**src/rtl/ll_multi_queue_engine.sv**
```systemverilog
// Linked-list queue engine: NUM_LL FIFO lists threaded through one shared node
// pool, with an on-chip free list built by a walk after reset.
module ll_multi_queue_engine #(
    parameter int unsigned DATA_WIDTH = 8,
    parameter int unsigned NODE_DEPTH = 16,
    parameter int unsigned NUM_LL     = 4,
    localparam int unsigned PTR_W     = $clog2(NODE_DEPTH),
    localparam int unsigned LL_W      = (NUM_LL > 1) ? $clog2(NUM_LL) : 1,
    localparam int unsigned CNT_W     = $clog2(NODE_DEPTH + 1)
) (
    input  logic                  clk_i,
    input  logic                  reset_i,
    input  logic                  req_vld_i,
    output logic                  req_ready_o,
    input  logic [1:0]            req_op_i,
    input  logic [LL_W-1:0]       req_ll_num_i,
    input  logic [DATA_WIDTH-1:0] req_data_i,
    output logic                  resp_vld_o,
    input  logic                  resp_rdy_i,
    output logic [DATA_WIDTH-1:0] resp_data_o,
    output logic [1:0]            resp_err_o,
    output logic [LL_W-1:0]       resp_ll_num_o,
    output logic [CNT_W-1:0]      resp_node_cnt_o,
    output logic [CNT_W-1:0]      free_cnt_o,
    output logic                  init_done_o
);

    localparam logic [1:0] OP_PUSH  = 2'd0;
    localparam logic [1:0] OP_POP   = 2'd1;
    localparam logic [1:0] OP_PEEK  = 2'd2;
    localparam logic [1:0] OP_FLUSH = 2'd3;

    localparam logic [1:0] ERR_OK     = 2'd0;
    localparam logic [1:0] ERR_EMPTY  = 2'd1;
    localparam logic [1:0] ERR_FULL   = 2'd2;
    localparam logic [1:0] ERR_BAD_LL = 2'd3;

    typedef enum logic [1:0] {S_INIT, S_IDLE, S_EXEC, S_RESP} state_e;

    state_e                state_q, state_d;
    logic [PTR_W-1:0]      init_idx_q, init_idx_d;
    logic [PTR_W-1:0]      free_hd_q, free_hd_d;
    logic [CNT_W-1:0]      free_cnt_q, free_cnt_d;
    logic                  init_done_q, init_done_d;
    logic [PTR_W-1:0]      head_q [NUM_LL];
    logic [PTR_W-1:0]      head_d [NUM_LL];
    logic [PTR_W-1:0]      tail_q [NUM_LL];
    logic [PTR_W-1:0]      tail_d [NUM_LL];
    logic [CNT_W-1:0]      cnt_q  [NUM_LL];
    logic [CNT_W-1:0]      cnt_d  [NUM_LL];
    logic [1:0]            op_q, op_d;
    logic [LL_W-1:0]       op_ll_q, op_ll_d;
    logic [DATA_WIDTH-1:0] op_data_q, op_data_d;
    logic                  resp_vld_q, resp_vld_d;
    logic [DATA_WIDTH-1:0] resp_data_q, resp_data_d;
    logic [1:0]            resp_err_q, resp_err_d;
    logic [LL_W-1:0]       resp_ll_q, resp_ll_d;
    logic [CNT_W-1:0]      resp_cnt_q, resp_cnt_d;

    logic [DATA_WIDTH-1:0] data_mem [NODE_DEPTH];
    logic [PTR_W-1:0]      nxt_mem  [NODE_DEPTH];
    logic                  nxt_we, dat_we;
    logic [PTR_W-1:0]      nxt_wa, nxt_wd;
    logic                  ll_ok;
    logic [LL_W-1:0]       ll_idx;
    logic                  init_last;

    assign init_last = (init_idx_q == PTR_W'(NODE_DEPTH - 1));
    assign ll_ok     = (32'(op_ll_q) < NUM_LL);
    assign ll_idx    = ll_ok ? op_ll_q : '0;

    // FSM state register
    always_ff @(posedge clk_i or posedge reset_i) begin
        if (reset_i) state_q <= S_INIT;
        else         state_q <= state_d;
    end

    // FSM next-state
    always_comb begin
        state_d = state_q;
        case (state_q)
            S_INIT: if (init_last)  state_d = S_IDLE;
            S_IDLE: if (req_vld_i)  state_d = S_EXEC;
            S_EXEC:                 state_d = S_RESP;
            S_RESP: if (resp_rdy_i) state_d = S_IDLE;
            default:                state_d = S_INIT;
        endcase
    end

    // FSM outputs: the engine accepts only while idle
    always_comb begin
        req_ready_o = (state_q == S_IDLE);
    end

    // List manipulation: every read sees pre-op values, every update lands at EXEC exit
    always_comb begin
        init_idx_d  = init_idx_q;
        free_hd_d   = free_hd_q;
        free_cnt_d  = free_cnt_q;
        init_done_d = init_done_q;
        head_d      = head_q;
        tail_d      = tail_q;
        cnt_d       = cnt_q;
        op_d        = op_q;
        op_ll_d     = op_ll_q;
        op_data_d   = op_data_q;
        resp_vld_d  = resp_vld_q;
        resp_data_d = resp_data_q;
        resp_err_d  = resp_err_q;
        resp_ll_d   = resp_ll_q;
        resp_cnt_d  = resp_cnt_q;
        nxt_we      = 1'b0;
        nxt_wa      = '0;
        nxt_wd      = '0;
        dat_we      = 1'b0;
        case (state_q)
            S_INIT: begin
                nxt_we     = 1'b1;
                nxt_wa     = init_idx_q;
                nxt_wd     = init_idx_q + PTR_W'(1);
                init_idx_d = init_idx_q + PTR_W'(1);
                if (init_last) begin
                    free_hd_d   = '0;
                    free_cnt_d  = CNT_W'(NODE_DEPTH);
                    init_done_d = 1'b1;
                end
            end
            S_IDLE: begin
                if (req_vld_i) begin
                    op_d      = req_op_i;
                    op_ll_d   = req_ll_num_i;
                    op_data_d = req_data_i;
                end
            end
            S_EXEC: begin
                resp_vld_d  = 1'b1;
                resp_ll_d   = op_ll_q;
                resp_data_d = '0;
                resp_err_d  = ERR_OK;
                resp_cnt_d  = '0;
                if (!ll_ok) begin
                    resp_err_d = ERR_BAD_LL;
                end else begin
                    case (op_q)
                        OP_PUSH: begin
                            if (free_cnt_q == '0) begin
                                resp_err_d = ERR_FULL;
                            end else begin
                                dat_we    = 1'b1;
                                free_hd_d = nxt_mem[free_hd_q];
                                if (cnt_q[ll_idx] == '0) begin
                                    head_d[ll_idx] = free_hd_q;
                                end else begin
                                    nxt_we = 1'b1;
                                    nxt_wa = tail_q[ll_idx];
                                    nxt_wd = free_hd_q;
                                end
                                tail_d[ll_idx] = free_hd_q;
                                cnt_d[ll_idx]  = cnt_q[ll_idx] + CNT_W'(1);
                                free_cnt_d     = free_cnt_q - CNT_W'(1);
                            end
                        end
                        OP_POP: begin
                            if (cnt_q[ll_idx] == '0) begin
                                resp_err_d = ERR_EMPTY;
                            end else begin
                                resp_data_d    = data_mem[head_q[ll_idx]];
                                head_d[ll_idx] = nxt_mem[head_q[ll_idx]];
                                nxt_we         = 1'b1;
                                nxt_wa         = head_q[ll_idx];
                                nxt_wd         = free_hd_q;
                                free_hd_d      = head_q[ll_idx];
                                cnt_d[ll_idx]  = cnt_q[ll_idx] - CNT_W'(1);
                                free_cnt_d     = free_cnt_q + CNT_W'(1);
                            end
                        end
                        OP_PEEK: begin
                            if (cnt_q[ll_idx] == '0) resp_err_d  = ERR_EMPTY;
                            else                     resp_data_d = data_mem[head_q[ll_idx]];
                        end
                        OP_FLUSH: begin
                            // whole list spliced in front of the free list in one write
                            if (cnt_q[ll_idx] != '0) begin
                                nxt_we        = 1'b1;
                                nxt_wa        = tail_q[ll_idx];
                                nxt_wd        = free_hd_q;
                                free_hd_d     = head_q[ll_idx];
                                free_cnt_d    = free_cnt_q + cnt_q[ll_idx];
                                cnt_d[ll_idx] = '0;
                            end
                        end
                        default: ;
                    endcase
                    resp_cnt_d = cnt_d[ll_idx];
                end
            end
            S_RESP: begin
                if (resp_rdy_i) resp_vld_d = 1'b0;
            end
            default: ;
        endcase
    end

    // Control and list registers
    always_ff @(posedge clk_i or posedge reset_i) begin
        if (reset_i) begin
            init_idx_q  <= '0;
            free_hd_q   <= '0;
            free_cnt_q  <= '0;
            init_done_q <= 1'b0;
            for (int i = 0; i < int'(NUM_LL); i++) begin
                head_q[i] <= '0;
                tail_q[i] <= '0;
                cnt_q[i]  <= '0;
            end
            op_q        <= '0;
            op_ll_q     <= '0;
            op_data_q   <= '0;
            resp_vld_q  <= 1'b0;
            resp_data_q <= '0;
            resp_err_q  <= '0;
            resp_ll_q   <= '0;
            resp_cnt_q  <= '0;
        end else begin
            init_idx_q  <= init_idx_d;
            free_hd_q   <= free_hd_d;
            free_cnt_q  <= free_cnt_d;
            init_done_q <= init_done_d;
            head_q      <= head_d;
            tail_q      <= tail_d;
            cnt_q       <= cnt_d;
            op_q        <= op_d;
            op_ll_q     <= op_ll_d;
            op_data_q   <= op_data_d;
            resp_vld_q  <= resp_vld_d;
            resp_data_q <= resp_data_d;
            resp_err_q  <= resp_err_d;
            resp_ll_q   <= resp_ll_d;
            resp_cnt_q  <= resp_cnt_d;
        end
    end

    // Node pool storage (payload and next pointers), not reset
    always_ff @(posedge clk_i) begin
        if (dat_we) data_mem[free_hd_q] <= op_data_q;
        if (nxt_we) nxt_mem[nxt_wa]     <= nxt_wd;
    end

    assign resp_vld_o      = resp_vld_q;
    assign resp_data_o     = resp_data_q;
    assign resp_err_o      = resp_err_q;
    assign resp_ll_num_o   = resp_ll_q;
    assign resp_node_cnt_o = resp_cnt_q;
    assign free_cnt_o      = free_cnt_q;
    assign init_done_o     = init_done_q;

endmodule

```
**config.mk**
```make
export PLATFORM = asap7
export DESIGN_NAME = ll_multi_queue_engine
export DESIGN_NICKNAME = d
export VERILOG_FILES = /design/src/rtl/ll_multi_queue_engine.sv
export SDC_FILE = /design/constraint.sdc
export NUM_CORES = 1
export LEC_CHECK = 0
export BUFFER_PORTS_ARGS = -buffer_cell BUFx4_ASAP7_75t_R
export CORE_MARGIN = 2
export CORE_UTILIZATION = 40
export CORNER = BC
export DETAILED_ROUTE_END_ITERATION = 10
export GPL_TIMING_DRIVEN = 0
export PLACE_DENSITY = 0.63
export SLEW_MARGIN = 20
export SYNTH_ARGS = -nofsm -noshare
export SYNTH_HDL_FRONTEND = slang
export SYNTH_SLANG_ARGS = --single-unit
export TNS_END_PERCENT = 1
```
**constraint.sdc**
```tcl
# times in ps, capacitances in fF
create_clock -name clk_i -period 333 [get_ports clk_i]
set_input_delay 16.65 -clock clk_i [delete_from_list [all_inputs] [get_ports clk_i]]
set_output_delay 16.65 -clock clk_i [all_outputs]
set_load 2 [all_outputs]
```
# [Word level (Yosys, flattened, before mapping)]
# Memories as Yosys holds them, arrays and structs flattened.
# Cells that the tools add are included.
[op_classes] addsub=6 magnitude_cmp=2 eq_ne=17 n_mux=76 bitwise=4 reduce_logical=17
[op_table] cell="$mux W20" count=4
[op_table] cell="$mux W4" count=16
[op_table] cell="$pmux W20 S3" count=1
[op_table] cell="$bwmux W16" count=3
[op_table] cell="$mux W16" count=3
[op_table] cell="$mux W5" count=9
[op_table] cell="$bwmux W20" count=2
[op_table] cell="$pmux W4 S3" count=3
[op_table] cell="$pmux W16 S2" count=1
[op_table] cell="$pmux W4 S2" count=3
[op_table] cell="$and A20 B20 Y20" count=1
[op_table] cell="$bmux W5 S2" count=2
[op_table] cell="$not A20 Y20" count=1
[op_table] cell="$bmux W4 S2" count=2
[op_table] cell="$mux W8" count=2
[op_table] cell="$pmux W5 S3" count=1
[op_table] cell="$mux W1" count=12
[op_table] cell="$ne A2 B2 Y1 const B" count=6
[op_table] cell="$add A5 B1 Y5 const B" count=2
[op_table] cell="$demux W5 S2" count=1
[op_table] cell="$logic_not A5 Y1" count=2
[op_table] cell="$pmux W5 S2" count=1
[op_table] cell="$sub A5 B1 Y5 const B" count=2
[op_table] cell="$ne A3 B3 Y1 const B" count=3
[op_table] cell="25 further kinds" count=39
[totals] reg_bits=98 ramBits=192 in_bits=16 output_inout_bits=25 word_cells=149 mem_count=2
[mem_list] memory="data_mem" depth=16 width=8 read_ports=1 rd_ports_with_merged_regs=0 wr=1 line_no="60" rtl="logic [DATA_WIDTH-1:0] data_mem [NODE_DEPTH];"
[mem_list] memory="nxt_mem" depth=16 width=4 read_ports=2 rd_ports_with_merged_regs=0 wr=1 line_no="61" rtl="logic [PTR_W-1:0] nxt_mem [NODE_DEPTH];"

# [Logic depth before layout (Yosys ltp)]
# Gate-level depths: netlist (run 1).
[logic_depth] ltp_word=13 depth_mapped=13 depth_no_buf=11

# [Worst setup path before layout (run 1)]
# No wires, ideal clock.
[synth_path] kind="flip-flop to flip-flop" startpoint="register op_ll_q[0]" endpoint="register free_cnt_q[4] (netlist: free_cnt_o[4])" setup_ps=5.2 arrival_time_ps=306.9 required_time_ps=327.8 slack_ps=20.9 stages_incl_launch_ff=14 path_buffers=2 synth_period_minus_slack_ps=312.1 cell_sequence="DFFASRHQNx1 BUFx6f BUFx12f AND2x4 AO211x2 AND2x2 AND3x1 OR2x2 FAx1 FAx1 FAx1 XNOR2x2 OR4x1 OA21x2"
[synth_via] elab_chain_cells=8 elab_cells_between_ends=13 cone_classes="1 x add/sub; 2 x eq/ne; 6 x mux; 1 x bitwise; 3 x reduce/logical"
[synth_lines] element="from (decl)" line_no="52" rtl="logic [LL_W-1:0] op_ll_q, op_ll_d;"
[synth_lines] element="from (signal assigned)" line_no="233" rtl="op_ll_q <= op_ll_d;"
[synth_lines] element="$not A2 Y3 (not written as such) (*)" line_no="164, 183, 188"
[synth_lines] element="$bmux W5 S2 (*)" line_no="164, 183, 188"
[synth_lines] element="$mux W5 (not written as such) (*) (2 in series)" line_no="164, 183, 188"
[synth_lines] element="$add A5 B5 Y5" line_no="188" rtl="free_cnt_d = free_cnt_q + cnt_q[ll_idx];"
[synth_lines] element="$mux W5" line_no="183" rtl="if (cnt_q[ll_idx] != '0) begin"
[synth_lines] element="$pmux W5 S3" line_no="144" rtl="case (op_q)"
[synth_lines] element="$pmux W5 S2" line_no="116" rtl="case (state_q)"
[synth_lines] element="to (signal assigned)" line_no="227" rtl="free_cnt_q <= free_cnt_d;"
[synth_lines] element="to (decl)" line_no="43" rtl="logic [CNT_W-1:0] free_cnt_q, free_cnt_d;"
# Every way passes the cells marked *; elsewhere a longest branch is shown, timed or not. The select of a mux whose other input is x is not followed.
# A chain may end at the register's enable or synchronous reset.

# [Worst setup path in the final report (run 1)]
[layout_path] startpoint="register op_ll_q[1]" endpoint="register head_q[10] in the netlist's numbering"
[layout_via] elab_chain_cells=9 elab_cells_between_ends=23 cone_classes="2 x order compare; 2 x eq/ne; 14 x mux; 1 x bitwise; 3 x reduce/logical; 1 x memory"
[layout_lines] element="$not A2 Y3 (not written as such) (*)"
[layout_lines] element="parallel branches: the longest is 8 deep, another holds $mem_v2 Z16 W4"
[layout_lines] element="to (signal, indexed assignment)" line_no="212" rtl="head_q[i] <= '0;"
[layout_lines] element="to (signal assigned)" line_no="229" rtl="head_q <= head_d;"
[layout_lines] element="to (decl)" line_no="45" rtl="logic [PTR_W-1:0] head_q [NUM_LL];"
# Every way passes the cells marked *. The select of a mux whose other input is x is not followed.

==> results by group, run 1 <==
Floorplan
  • Die W: around 29 um
  • Die area: 855 um2
  • Cell Rows: 92
  • Initial Util: 0.408
  • Core area: approximately 630 um2
  • # IOs: 41
  • Die Ht: ~29 um

Placement
  • Routability-driven placement congestion ratio: approximately 0.60
  • Buffers on Ports: 40
  • Worst slack, placed: -6.39 ps
  • Post-DP HPWL: approximately 5100 um

Global route
  • Total GRT Usage: 0.0938
  • First-pass GRT wire length: 10,200 um
  • Total congestion overflow: 0
  • Largest net degree at the start of global routing: between 40 and 50
  • Vias in the first global route: between 15,000 and 20,000

Yosys
  • Syn Area/Cell: about 0.13 um2
  • Primary FF master, synth: DFFHQNx1
  • Yosys top cell area share: 0.220
  • Leading area contributor after synthesis: DFFHQNx1
  • Async SR Flop Fraction: 0.338
  • Ranking of synthesized cells by area: DFFHQNx1 22%, DFFASRHQNx1 15%, OA21x2 14%
  • Post-synthesis sequential area ratio: 0.365
  • Ys Warns: 1
  • Syn Inst Count: 1,894
  • Area of the mapped netlist: around 250 um2
  • Yosys reg bits: 290
  • Netlist cell types: 52

Clock tree
  • Clock transition at path regs: between 15 and 20 ps
  • H-tree Lvls: 1
  • CTS tree: built
  • # clock sinks: 290
  • Clock buffer depth: 3
  • Later-pin clock latency in the skew report: around 73 ps
  • CTS Root Cell: BUFx8
  • CTS Buf Count: 18

Power and ir drop
  • Power, Total: approximately 0.0087 W
  • Power per Cell Area: ~31,000 nW/um2
  • Leakage: approximately 180 nW
  • VDD IR max: 7.38 mV

Layout
  • Most frequent cells in the layout: 348 x OA21x2, 277 x NAND2x1, 192 x DFFHQNx1
  • Fillers: 3,059
  • Share of layout cells above drive strength 1: 0.414
  • Most common cell after layout, fill and taps aside: OA21x2
  • Net count, final: 2,139
  • Area grow syn2layout: 11.2%
  • Final Util: 0.454
  • Diode count: 0

Setup path
  • Startpoint types: flip-flop
  • Slowest library cell on the worst path: DFFASRHQNx1
  • R2R Path Start: op_ll_q[1]
  • Worst setup EP type: flip-flop
  • CP peak stage delay: just under 60 ps
  • WS Path Type: reg2reg
  • CP required: slightly below 400 ps
  • CP delay by family, top: compound AO/OA/AOI/OAI gates
  • Worst-path cell chain: BUFx4f > OA211x2 > BUFx3 > BUFx4f > BUFx3 > OA21x2 > AOI21x1 > AOI211x1 > OA21x2 > AO221x2 > AOI21x1
  • CP Buf/Inv Count: 4
  • Register-to-register setup slack: roughly 6.5 ps
  • Worst r2r path cells: 11
  • CP max FO: 10
  • Worst Path Arrival: about 380 ps
  • RR Endpoint: head_q[10]

Timing
  • Fin. Hold Viols: 0
  • Period minus WS final: about 330 ps
  • Clock Skew: around 8 ps
  • Tcrit/Tclk final: 0.980
  • Final slew viol count: 0
  • RSZ-0062 raised after global routing: yes
  • Final setup fails: 0
  • Max Fclk: around 3.1 GHz
  • Actual slew at the worst max-slew pin: between 80 and 90 ps
  • WHS: around 5 ps
  • Worst slew margin: 0.730
  • Setup ws final: about 6.5 ps

Drt
  • Total iterations of the first detailed-routing run: 4
  • Wire length per cell: between 2 and 3 um
  • Final ANT Viol Nets: 0
  • Vias: 19,297
  • Routed vias/inst: between 8 and 9
  • Final WL: around 7000 um
  • Drt initial violations: 422
  • # DRC: 0

Flow run
  • Max_cap viols: 0

Run status
  • Status: finished clean

Hold path
  • HP Class: in2async
metal layers:
layer	wire [um]	part of all wire	global-route usage
M5	102	0.015	0.0117
M6	3	0.00043	0
M7	0	0	0
M4	749	0.11	0.0207
M3	3280	0.47	0.183
M2	2810	0.40	0.241
final cells by class:
type,instances,area [um2],area share
Inverter,121,5.42,0.0191
Timing Repair Buffer,110,9.81,0.0346
Tap cell,231,6.74,0.0238
Tie cell,98,4.29,0.0151
Clock buffer,22,6.08,0.0214
Clock inverter,10,1.50,0.00530
Sequential cell,290,93.1,0.329
Buffer,153,13.1,0.0461
Multi-Input combinational cell,1328,143,0.506
sequential cells by signal (all words and copies together), names as in the netlist:
| name | cells |
|---|---|
| data_mem | 128 |
| resp_vld_o | 1 |
| resp_err_o | 2 |
| resp_data_o | 8 |
| cnt_q | 20 |
| op_data_q | 8 |
| free_hd_q | 4 |
| resp_node_cnt_o | 5 |
| op_q | 2 |
| state_q | 2 |
| tail_q | 16 |
| init_done_o | 1 |
| free_cnt_o | 5 |
| resp_ll_num_o | 2 |
| head_q | 16 |
| op_ll_q | 2 |
| init_idx_q | 4 |
| nxt_mem | 64 |
worst max path at each step:
stage	to	slack, ps	depth (start not counted)	from
5_1_grt	free_cnt_o[4]	-2	13	op_ll_q[0]
3_5_place_dp	free_cnt_o[4]	-6	12	op_ll_q[1]
4_1_cts	head_q[10]	0.4	11	op_ll_q[1]
2_1_floorplan	free_cnt_o[4]	21	13	op_ll_q[0]
6_report	head_q[10]	7	11	op_ll_q[1]
3_3_place_gp	free_cnt_o[4]	-4	12	op_ll_q[1]
synthesized netlist by cell type (6+ instances only):
master         n
AO211x2        9
AOI211x1      78
DFFASRHQNx1   98
XNOR2x2        8
AND2x4        11
AOI21x1       75
AND3x1        30
AND4x1        10
BUFx6f        14
OR3x1         79
NOR2x1        26
OA31x2         6
OR4x1         12
AO32x1         7
BUFx4f         6
OR2x2         26
OA211x2       92
BUFx3         20
AO21x1        83
BUFx2        113
DFFHQNx1     192
NAND2x1      277
OA21x2       348
AO221x1       12
INVx1        119
AND2x2        48
AOI22x1        6
OAI21x1       36
metrics by stage:
step | cell area (um2) | TNS, ps | cells
2_1_floorplan | 259 | 0 | 1991
3_3_place_gp | 270 | -4.08 | 2262
3_5_place_dp | 271 | -6.39 | 2264
4_1_cts | 282 | 0 | 2354
5_1_grt | 283 | -1.70 | 2363
6_report | 283 | 0 | 2363
worst min-delay path: cells and delay by family:
kind	cells	cell delay (ps)
buf+inv	6	80
what timing repair did:
item                                   CTS  global route
pin swaps                                2             5
setup endpoints to repair                8            40
setup buffers                            0             9
endpoints found under the hold margin   91             0
hold buffers                            59             0
gates resized for setup                  1             9
power breakdown:
| part | internal, W | total (W) | leakage (nW) | switching (W) |
|---|---|---|---|---|
| Sequential | 0.00190 | 0.00222 | 36.7 | 0.000313 |
| Combinational | 0.00240 | 0.00546 | 134 | 0.00306 |
| Clock | 0.000541 | 0.00107 | 6.90 | 0.000525 |
| Total | 0.00484 | 0.00874 | 178 | 0.00390 |
logic make-up after synthesis:
group / Yosys count / synth area share
AND/OR/NAND/NOR: 539 / 0.196
AO/OA/AOI/OAI: 775 / 0.357
buffers and inverters: 275 / 0.0720
other: 1 / 0.000172
flip-flops: 290 / 0.365
XOR/XNOR: 11 / 0.00692
adder cells (fa/ha/maj): 3 / 0.00240
No activity file was read; power rests on OpenSTA's default activity.
==> run 2: changes to the inputs <==
--- a/config.mk
+++ b/config.mk
@@ -11,7 +11,6 @@
 export CORNER = BC
 export DETAILED_ROUTE_END_ITERATION = 10
 export GPL_TIMING_DRIVEN = 0
-export PLACE_DENSITY = 0.63
 export SLEW_MARGIN = 20
 export SYNTH_ARGS = -nofsm -noshare
 export SYNTH_HDL_FRONTEND = slang
==> results by group, run 2 (synthesized netlist as in run 1, its figures left out) <==
Drt
  • Vias: 19,386 (+0.46%)
  • Wire length per cell: 3.01 um (+2.4%)
  • Final WL: 7100 um (+2.1%)
  • M4 wire len: 676 um (-9.7%)
  • Drt initial violations: 500 (+18%)
  • Uppermost layer routed: M5
  • Routed vias/inst: 8.23 (+0.76%)
  • Total iterations of the first detailed-routing run: 4 (unchanged)
  • Wire length on M2: 2960 um (+5.2%)
  • Final ANT Viol Nets: 0 (unchanged)
  • # DRC: 0 (unchanged)
  • WL M3: 3350 um (+2.1%)

Setup path
  • Worst-path cell chain: BUFx6f > INVx5 > BUFx6f > BUFx4f > OAI21x1 > AO21x1 > BUFx3 > BUFx4f > OA211x2 > AOI211x1 > OA21x2 > AO221x2 > AOI21x1
  • Register-to-register setup slack: 7 ps (about the same)
  • Worst setup EP type: flip-flop
  • Worst r2r path cells: 13 (+2)
  • CP max FO: 10 (unchanged)
  • Crit path capture: head_q[1]
  • CP peak stage delay: 43 ps (-16 ps)
  • RR Endpoint: head_q[1]
  • Slowest library cell on the worst path: DFFASRHQNx1
  • Worst Path Arrival: 379 ps (-2 ps)
  • Startpoint types: flip-flop
  • R2R Path Start: op_ll_q[0]
  • WS Path Type: reg2reg
  • CP required: 386 ps (about the same)
  • CP startpoint: op_ll_q[0]

Global route
  • Total GRT Usage: 0.0960 (+0.00216)
  • Vias in the first global route: 16,780 (+1.7%)
  • Largest net degree at the start of global routing: 35 (-22%)
  • Total congestion overflow: 0 (unchanged)
  • First-pass GRT wire length: 10,300 um (+1.7%)

Floorplan
  • Die W: 29.2 um (unchanged)
  • Die Ht: 29.2 um (unchanged)
  • Cell Rows: 92 (unchanged)
  • Die area: 855 um2 (unchanged)
  • Initial Util: 0.408 (unchanged)
  • # IOs: 41 (unchanged)
  • Core area: 625 um2 (unchanged)

Clock tree
  • Clock buffer depth: 3 (unchanged)
  • # clock sinks: 290 (unchanged)
  • Later-pin clock latency in the skew report: 74 ps (about the same)
  • CTS tree: built
  • H-tree Lvls: 1 (unchanged)
  • Clock transition at path regs: 14 ps (about the same)
  • CTS Root Cell: BUFx8
  • CTS Buf Count: 18 (unchanged)

Layout
  • Most common cell after layout, fill and taps aside: OA21x2
  • Largest registers: data_mem: 128 flops, nxt_mem: 64 flops, cnt_q: 20 flops
  • Biggest register: data_mem
  • Final Util: 0.453 (-0.000560)
  • Area grow syn2layout: 11.1%
  • Fillers: 3,045 (-0.46%)
  • Net count, final: 2,132 (-0.33%)
  • Share of layout cells above drive strength 1: 0.412 (-0.00193)
  • Diode count: 0 (unchanged)
  • Max FFs per register: 128 (unchanged)
  • Storage cell area: 93.1 um2 (unchanged)
  • Most frequent cells in the layout: 348 x OA21x2, 277 x NAND2x1, 192 x DFFHQNx1
  • Multi-input logic area: 143 um2 (unchanged)

Hold path
  • HP Class: in2async

Timing
  • WHS: 7.73 ps (+2.78 ps)
  • Fin. Hold Viols: 0 (unchanged)
  • Worst slew margin: 0.644 (-0.0858)
  • RSZ-0062 raised after global routing: no
  • Fin Setup TNS: 0 ps (unchanged)
  • Clock Skew: 11.0 ps (+2.85 ps)
  • Actual slew at the worst max-slew pin: 114 ps (+27.5 ps)
  • Final slew viol count: 0 (unchanged)
  • Tcrit/Tclk final: 0.978 (-0.00233)
  • Period minus WS final: 326 ps (-0.776 ps)
  • Max Fclk: 3.07 GHz (+0.24%)
  • Final setup fails: 0 (unchanged)
  • Setup ws final: 7.30 ps (+0.776 ps)

Placement
  • Routability-driven placement congestion ratio: 0.594 (-0.85%)
  • Worst slack, placed: -6.44 ps (-0.0542 ps)
  • Buffers on Ports: 40 (unchanged)
  • Post-DP HPWL: 5240 um (+1.9%)

Power and ir drop
  • Power, Total: 0.00877 W (+0.33%)
  • Power per Cell Area: 31,000 nW/um2 (+0.45%)
  • Leakage: 177 nW (-0.18%)
  • VDD IR max: 9.44 mV (+28%)

Run status
  • Status: finished clean

Flow run
  • Max_cap viols: 0 (unchanged)
==> run 2: changes by cell type in the layout (fill, tap and decap cells not counted) <==
cell | previous run | this run
BUFx4f | 8 | 7
INVx3 | 5 | 6
INVx5 | 3 | 2
INVx6 | 0 | 2
BUFx12f | 2 | 1
BUFx3 | 28 | 21
INVx2 | 3 | 2
CKINVDCx5p33 | 1 | 0
BUFx5 | 1 | 0
BUFx24 | 1 | 2
CKINVDCx6p67 | 0 | 1
BUFx6f | 13 | 14
==> run 2: through the flow <==
stage | cells | instance area, um2
5_1_grt | 2356 | 283
6_report | 2356 | 283
2_1_floorplan | 1991 | 259
3_5_place_dp | 2264 | 271
4_1_cts | 2356 | 283
3_3_place_gp | 2262 | 270
==> run 2: how the worst min path moves through the flow <==
stage,startpoint,endpoint,slack [ps],depth (start not counted)
after CTS,reset_i,resp_node_cnt_o[4],4,6
after floorplan,req_ll_num_i[0],op_ll_q[0],22,1
after detailed placement,init_done_o,init_done_o,38,1
after global routing,req_data_i[2],op_data_q[2],7,6
final,reset_i,resp_node_cnt_o[2],8,6
after global placement,init_done_o,init_done_o,37,1
==> run 2: critical path, delay by kind of cell, from the launching register on <==
kind | cells | cell delay, ps
compound gates | 7 | 135
flops | 1 | 43
buf+inv | 6 | 117
==> run 2: what timing repair did <==
item,in CTS,in global routing
endpoints found under the setup margin,10,17
setup buffers,1,0
resized for setup,1,8
endpoints found under the hold margin,55,0
pin swaps,1,3
hold buffers,60,0
==> run 2: routing by layer <==
layer | vias up | GRT usage
M7 | - | 0
M6 | 0 | 0
M5 | 0 | 0.0125
M4 | 86 | 0.0173
M3 | 1236 | 0.190
M2 | 11092 | 0.246
M1 | 6972 | -
==> run 2: layout make-up <==
| class | instances | area share |
|---|---|---|
| Timing Repair Buffer | 103 | 0.0324 |
| Tap cell | 231 | 0.0238 |
| Clock buffer | 21 | 0.0222 |
| Inverter | 121 | 0.0191 |
| Sequential cell | 290 | 0.329 |
| Clock inverter | 11 | 0.00597 |
| Tie cell | 98 | 0.0151 |
| Buffer | 153 | 0.0458 |
| Multi-Input combinational cell | 1328 | 0.507 |
==> run 2: where the power goes <==
part,switching [W],leakage [nW],internal (W)
combinational,0.00307,133,0.00238
sequential,0.000313,36.7,0.00190
clock,0.000538,7.34,0.000571
total,0.00392,177,0.00485
==> run 3: changes to the inputs <==
--- a/config.mk
+++ b/config.mk
@@ -5,6 +5,7 @@
 export SDC_FILE = /design/constraint.sdc
 export NUM_CORES = 1
 export LEC_CHECK = 0
+export ABC_AREA = 1
 export BUFFER_PORTS_ARGS = -buffer_cell BUFx4_ASAP7_75t_R
 export CORE_MARGIN = 2
 export CORE_UTILIZATION = 40
==> results by group, run 3 <==
Drt
  • # DRC: 0 (unchanged)
  • Total iterations of the first detailed-routing run: 5 (+1)
  • Final ANT Viol Nets: 0 (unchanged)
  • Routed vias/inst: 7.57 (-8.0%)
  • Wire length per cell: 2.61 um (-13%)
  • Final WL: 6470 um (-8.9%)
  • Drt initial violations: 400 (-20%)
  • Vias: 18,735 (-3.4%)

Yosys
  • Ranking of synthesized cells by area: DFFHQNx1 22%, DFFASRHQNx1 15%, AO21x1 9.8%
  • Leading area contributor after synthesis: DFFHQNx1
  • Yosys top cell area share: 0.223 (+0.00330)
  • Top-count cell post-synth: AO21x1
  • Leading cell types by count after synthesis: 282 x AO21x1, 274 x INVx1, 216 x NOR2x1, 208 x OAI21x1, 192 x DFFHQNx1
  • Async SR Flop Fraction: 0.338 (unchanged)
  • Primary FF master, synth: DFFHQNx1
  • Ys Warns: 1 (unchanged)
  • Syn Area/Cell: 0.125 um2 (-7.4%)
  • Netlist cell types: 41 (-21%)
  • Area of the mapped netlist: 251 um2 (-1.5%)
  • Yosys reg bits: 290 (unchanged)
  • Syn Inst Count: 2,015 (+6.4%)
  • Post-synthesis sequential area ratio: 0.371 (+0.00550)

Setup path
  • Startpoint types: flip-flop
  • Worst Path Arrival: 385 ps (+6 ps)
  • Worst setup EP type: flip-flop
  • Worst-path cell chain: BUFx12f > NOR2x2 > AOI22x1 > AND2x2 > INVx2 > OAI21x1 > BUFx3 > OAI22x1 > AOI21x1 > NOR2x2 > NAND2x2 > NAND2x1 > OAI21x1
  • Slowest library cell on the worst path: DFFASRHQNx1
  • CP max FO: 10 (unchanged)
  • WS Path Type: reg2reg
  • CP peak stage delay: 50 ps (+7 ps)
  • CP required: 386 ps (about the same)

Floorplan
  • Die W: 29.1 um (-0.64%)
  • Core area: 621 um2 (-0.64%)
  • Die area: 844 um2 (-1.3%)
  • Initial Util: 0.404 (-0.00344)
  • # IOs: 41 (unchanged)
  • Die Ht: 29.1 um (-0.64%)
  • Cell Rows: 92 (unchanged)

Layout
  • Net count, final: 2,299 (+7.8%)
  • Most common cell after layout, fill and taps aside: AO21x1
  • Area grow syn2layout: 12.7%
  • Multi-input logic area: 137 um2 (-4.8%)
  • Largest registers: data_mem: 128 flops, nxt_mem: 64 flops, cnt_q: 20 flops
  • Storage cell area: 93.1 um2 (unchanged)
  • Diode count: 0 (unchanged)
  • Most frequent cells in the layout: 282 x AO21x1, 266 x INVx1, 208 x OAI21x1
  • Biggest register: data_mem
  • Share of layout cells above drive strength 1: 0.248 (-0.164)
  • Max FFs per register: 128 (unchanged)
  • Fillers: 3,176 (+4.3%)

Power and ir drop
  • Logic pwr share: 0.604 (-0.017)
  • Internal: 0.00425 W (-12%)
  • Net Sw Frac: 0.459 (+0.0120)
  • Power, Total: 0.00785 W (-10%)
  • Clock power share: 0.134 (+0.008)
  • Leakage: 173 nW (-2.3%)
  • Psw: 0.00361 W (-8.1%)
  • VDD IR max: 9.62 mV (+1.9%)
  • Power per Cell Area: 27,800 nW/um2 (-10%)
  • Share of power burned in registers: 0.261 (+0.008)

Timing
  • Tcrit/Tclk final: 0.995 (+0.0167)
  • WHS: 4.49 ps (-3.24 ps)
  • RSZ-0062 raised after global routing: yes
  • Final setup fails: 0 (unchanged)
  • Max Fclk: 3.02 GHz (-1.7%)
  • Final slew viol count: 0 (unchanged)
  • Actual slew at the worst max-slew pin: 91.0 ps (-22.9 ps)
  • Setup ws final: 1.75 ps (-5.55 ps)
  • Period minus WS final: 331 ps (+5.55 ps)
  • Clock Skew: 7.04 ps (-3.99 ps)
  • Worst slew margin: 0.716 (+0.0716)
  • Fin. Hold Viols: 0 (unchanged)

Placement
  • Routability-driven placement congestion ratio: 0.593 (-0.17%)
  • Post-DP HPWL: 4760 um (-9.2%)
  • Worst slack, placed: -37.6 ps (-31.1 ps)
  • Buffers on Ports: 40 (unchanged)

Clock tree
  • # clock sinks: 290 (unchanged)
  • CTS tree: built
  • CTS Root Cell: BUFx8
  • Clock buffer depth: 3 (unchanged)
  • H-tree Lvls: 1 (unchanged)
  • Clock transition at path regs: 14 ps (about the same)
  • Later-pin clock latency in the skew report: 71 ps (-4 ps)
  • CTS Buf Count: 18 (unchanged)

Global route
  • Largest net degree at the start of global routing: 47 (+34%)
  • Total GRT Usage: 0.0905 (-0.00548)
  • Total congestion overflow: 0 (unchanged)
  • Vias in the first global route: 16,205 (-3.4%)
  • First-pass GRT wire length: 9560 um (-7.6%)

Flow run
  • Max_cap viols: 0 (unchanged)

Run status
  • Status: finished clean

Hold path
  • HP Class: in2reg
==> run 3: cell types whose count changed after synthesis, moves of 88 or more <==
cell,delta
OA21x2,-234
AO21x1,+199
NOR2x1,+190
OAI21x1,+172
INVx1,+155
NAND2x1,-88
==> run 3: timing repair <==
item | CTS | global route
setup buffers | 14 | 37
hold endpoints to repair | 70 | 0
pin swaps | 30 | 34
gates cloned | 0 | 1
setup endpoints to repair | 88 | 89
resized for setup | 26 | 14
hold buffers | 54 | 0
==> run 3: routing by layer <==
metal	wire (um)	share of wire	vias up	GRT usage
M1	-	-	7041	-
M2	2680	0.41	10576	0.228
M3	3060	0.47	1007	0.180
M4	598	0.092	105	0.0180
M5	108	0.017	6	0.0119
M6	14	0.0022	0	0.00168
M7	0	0	-	0
==> run 3: area by class of cell <==
cell class,instances,share of cell area
Buffer,121,0.0349
Clock buffer,29,0.0239
Clock inverter,3,0.00191
Inverter,283,0.0456
Multi-Input combinational cell,1320,0.483
Sequential cell,290,0.329
Tap cell,184,0.0190
Tie cell,98,0.0151
Timing Repair Buffer,148,0.0478
==> run 3: per-stage QoR <==
step	cell area, um2	util	std cells	TNS (ps)
final	283	0.456	2476	0
after global routing	283	0.456	2476	-197
after CTS	279	0.449	2438	-27.9
after detailed placement	265	0.427	2338	-2323
after global placement	265	0.426	2336	-2271
after floorplan	255	-	2112	0
==> run 3: logic make-up (layout without fill, tap and decap cells) <==
group,count (synthesis),in the layout,share of synthesized area
and+or+nand+nor,520,520,0.197
other,1,98,0.000174
AOI/OAI and AO/OA,786,786,0.334
adders and majority gates,3,3,0.00244
DFF,290,290,0.371
buffers and inverters,404,584,0.0890
xor gates and xnor gates,11,11,0.00703
==> run 3: path summary, 6_finish.rpt <==
| kind | startpoint | endpoint | slack [ps] | cells past startpoint |
|---|---|---|---|---|
| hold / removal | resp_rdy_i | state_q[1] | 4 | 7 |
| max in group asynchronous | reset_i | tail_q[8] | 252 | 7 |
| min in group asynchronous | reset_i | resp_data_o[3] | 11 | 6 |
| setup / recovery | op_ll_q[1] | nxt_mem[14][3] | 2 | 13 |
| hold reg to reg | nxt_mem[2][3] | nxt_mem[2][3] | 35 | 1 |
| setup reg to reg | op_ll_q[1] | nxt_mem[14][3] | 2 | 13 |
==> run 3: power by group through the flow <==
stage                     clock network [W]  registers (W)  logic (W)
after floorplan                           0        0.00207    0.00373
after global placement                    0        0.00210    0.00445
after detailed placement                  0        0.00210    0.00447
after CTS                           0.00107        0.00206    0.00459
after global routing                0.00110        0.00207    0.00491
final                               0.00105        0.00205    0.00474
==> run 3: critical path, delay by kind of cell, from the launching register on <==
| family | cells | cell delay, ps |
|---|---|---|
| simple gates | 5 | 103 |
| buf+inv | 3 | 54 |
| flops | 1 | 50 |
| compound gates | 5 | 92 |
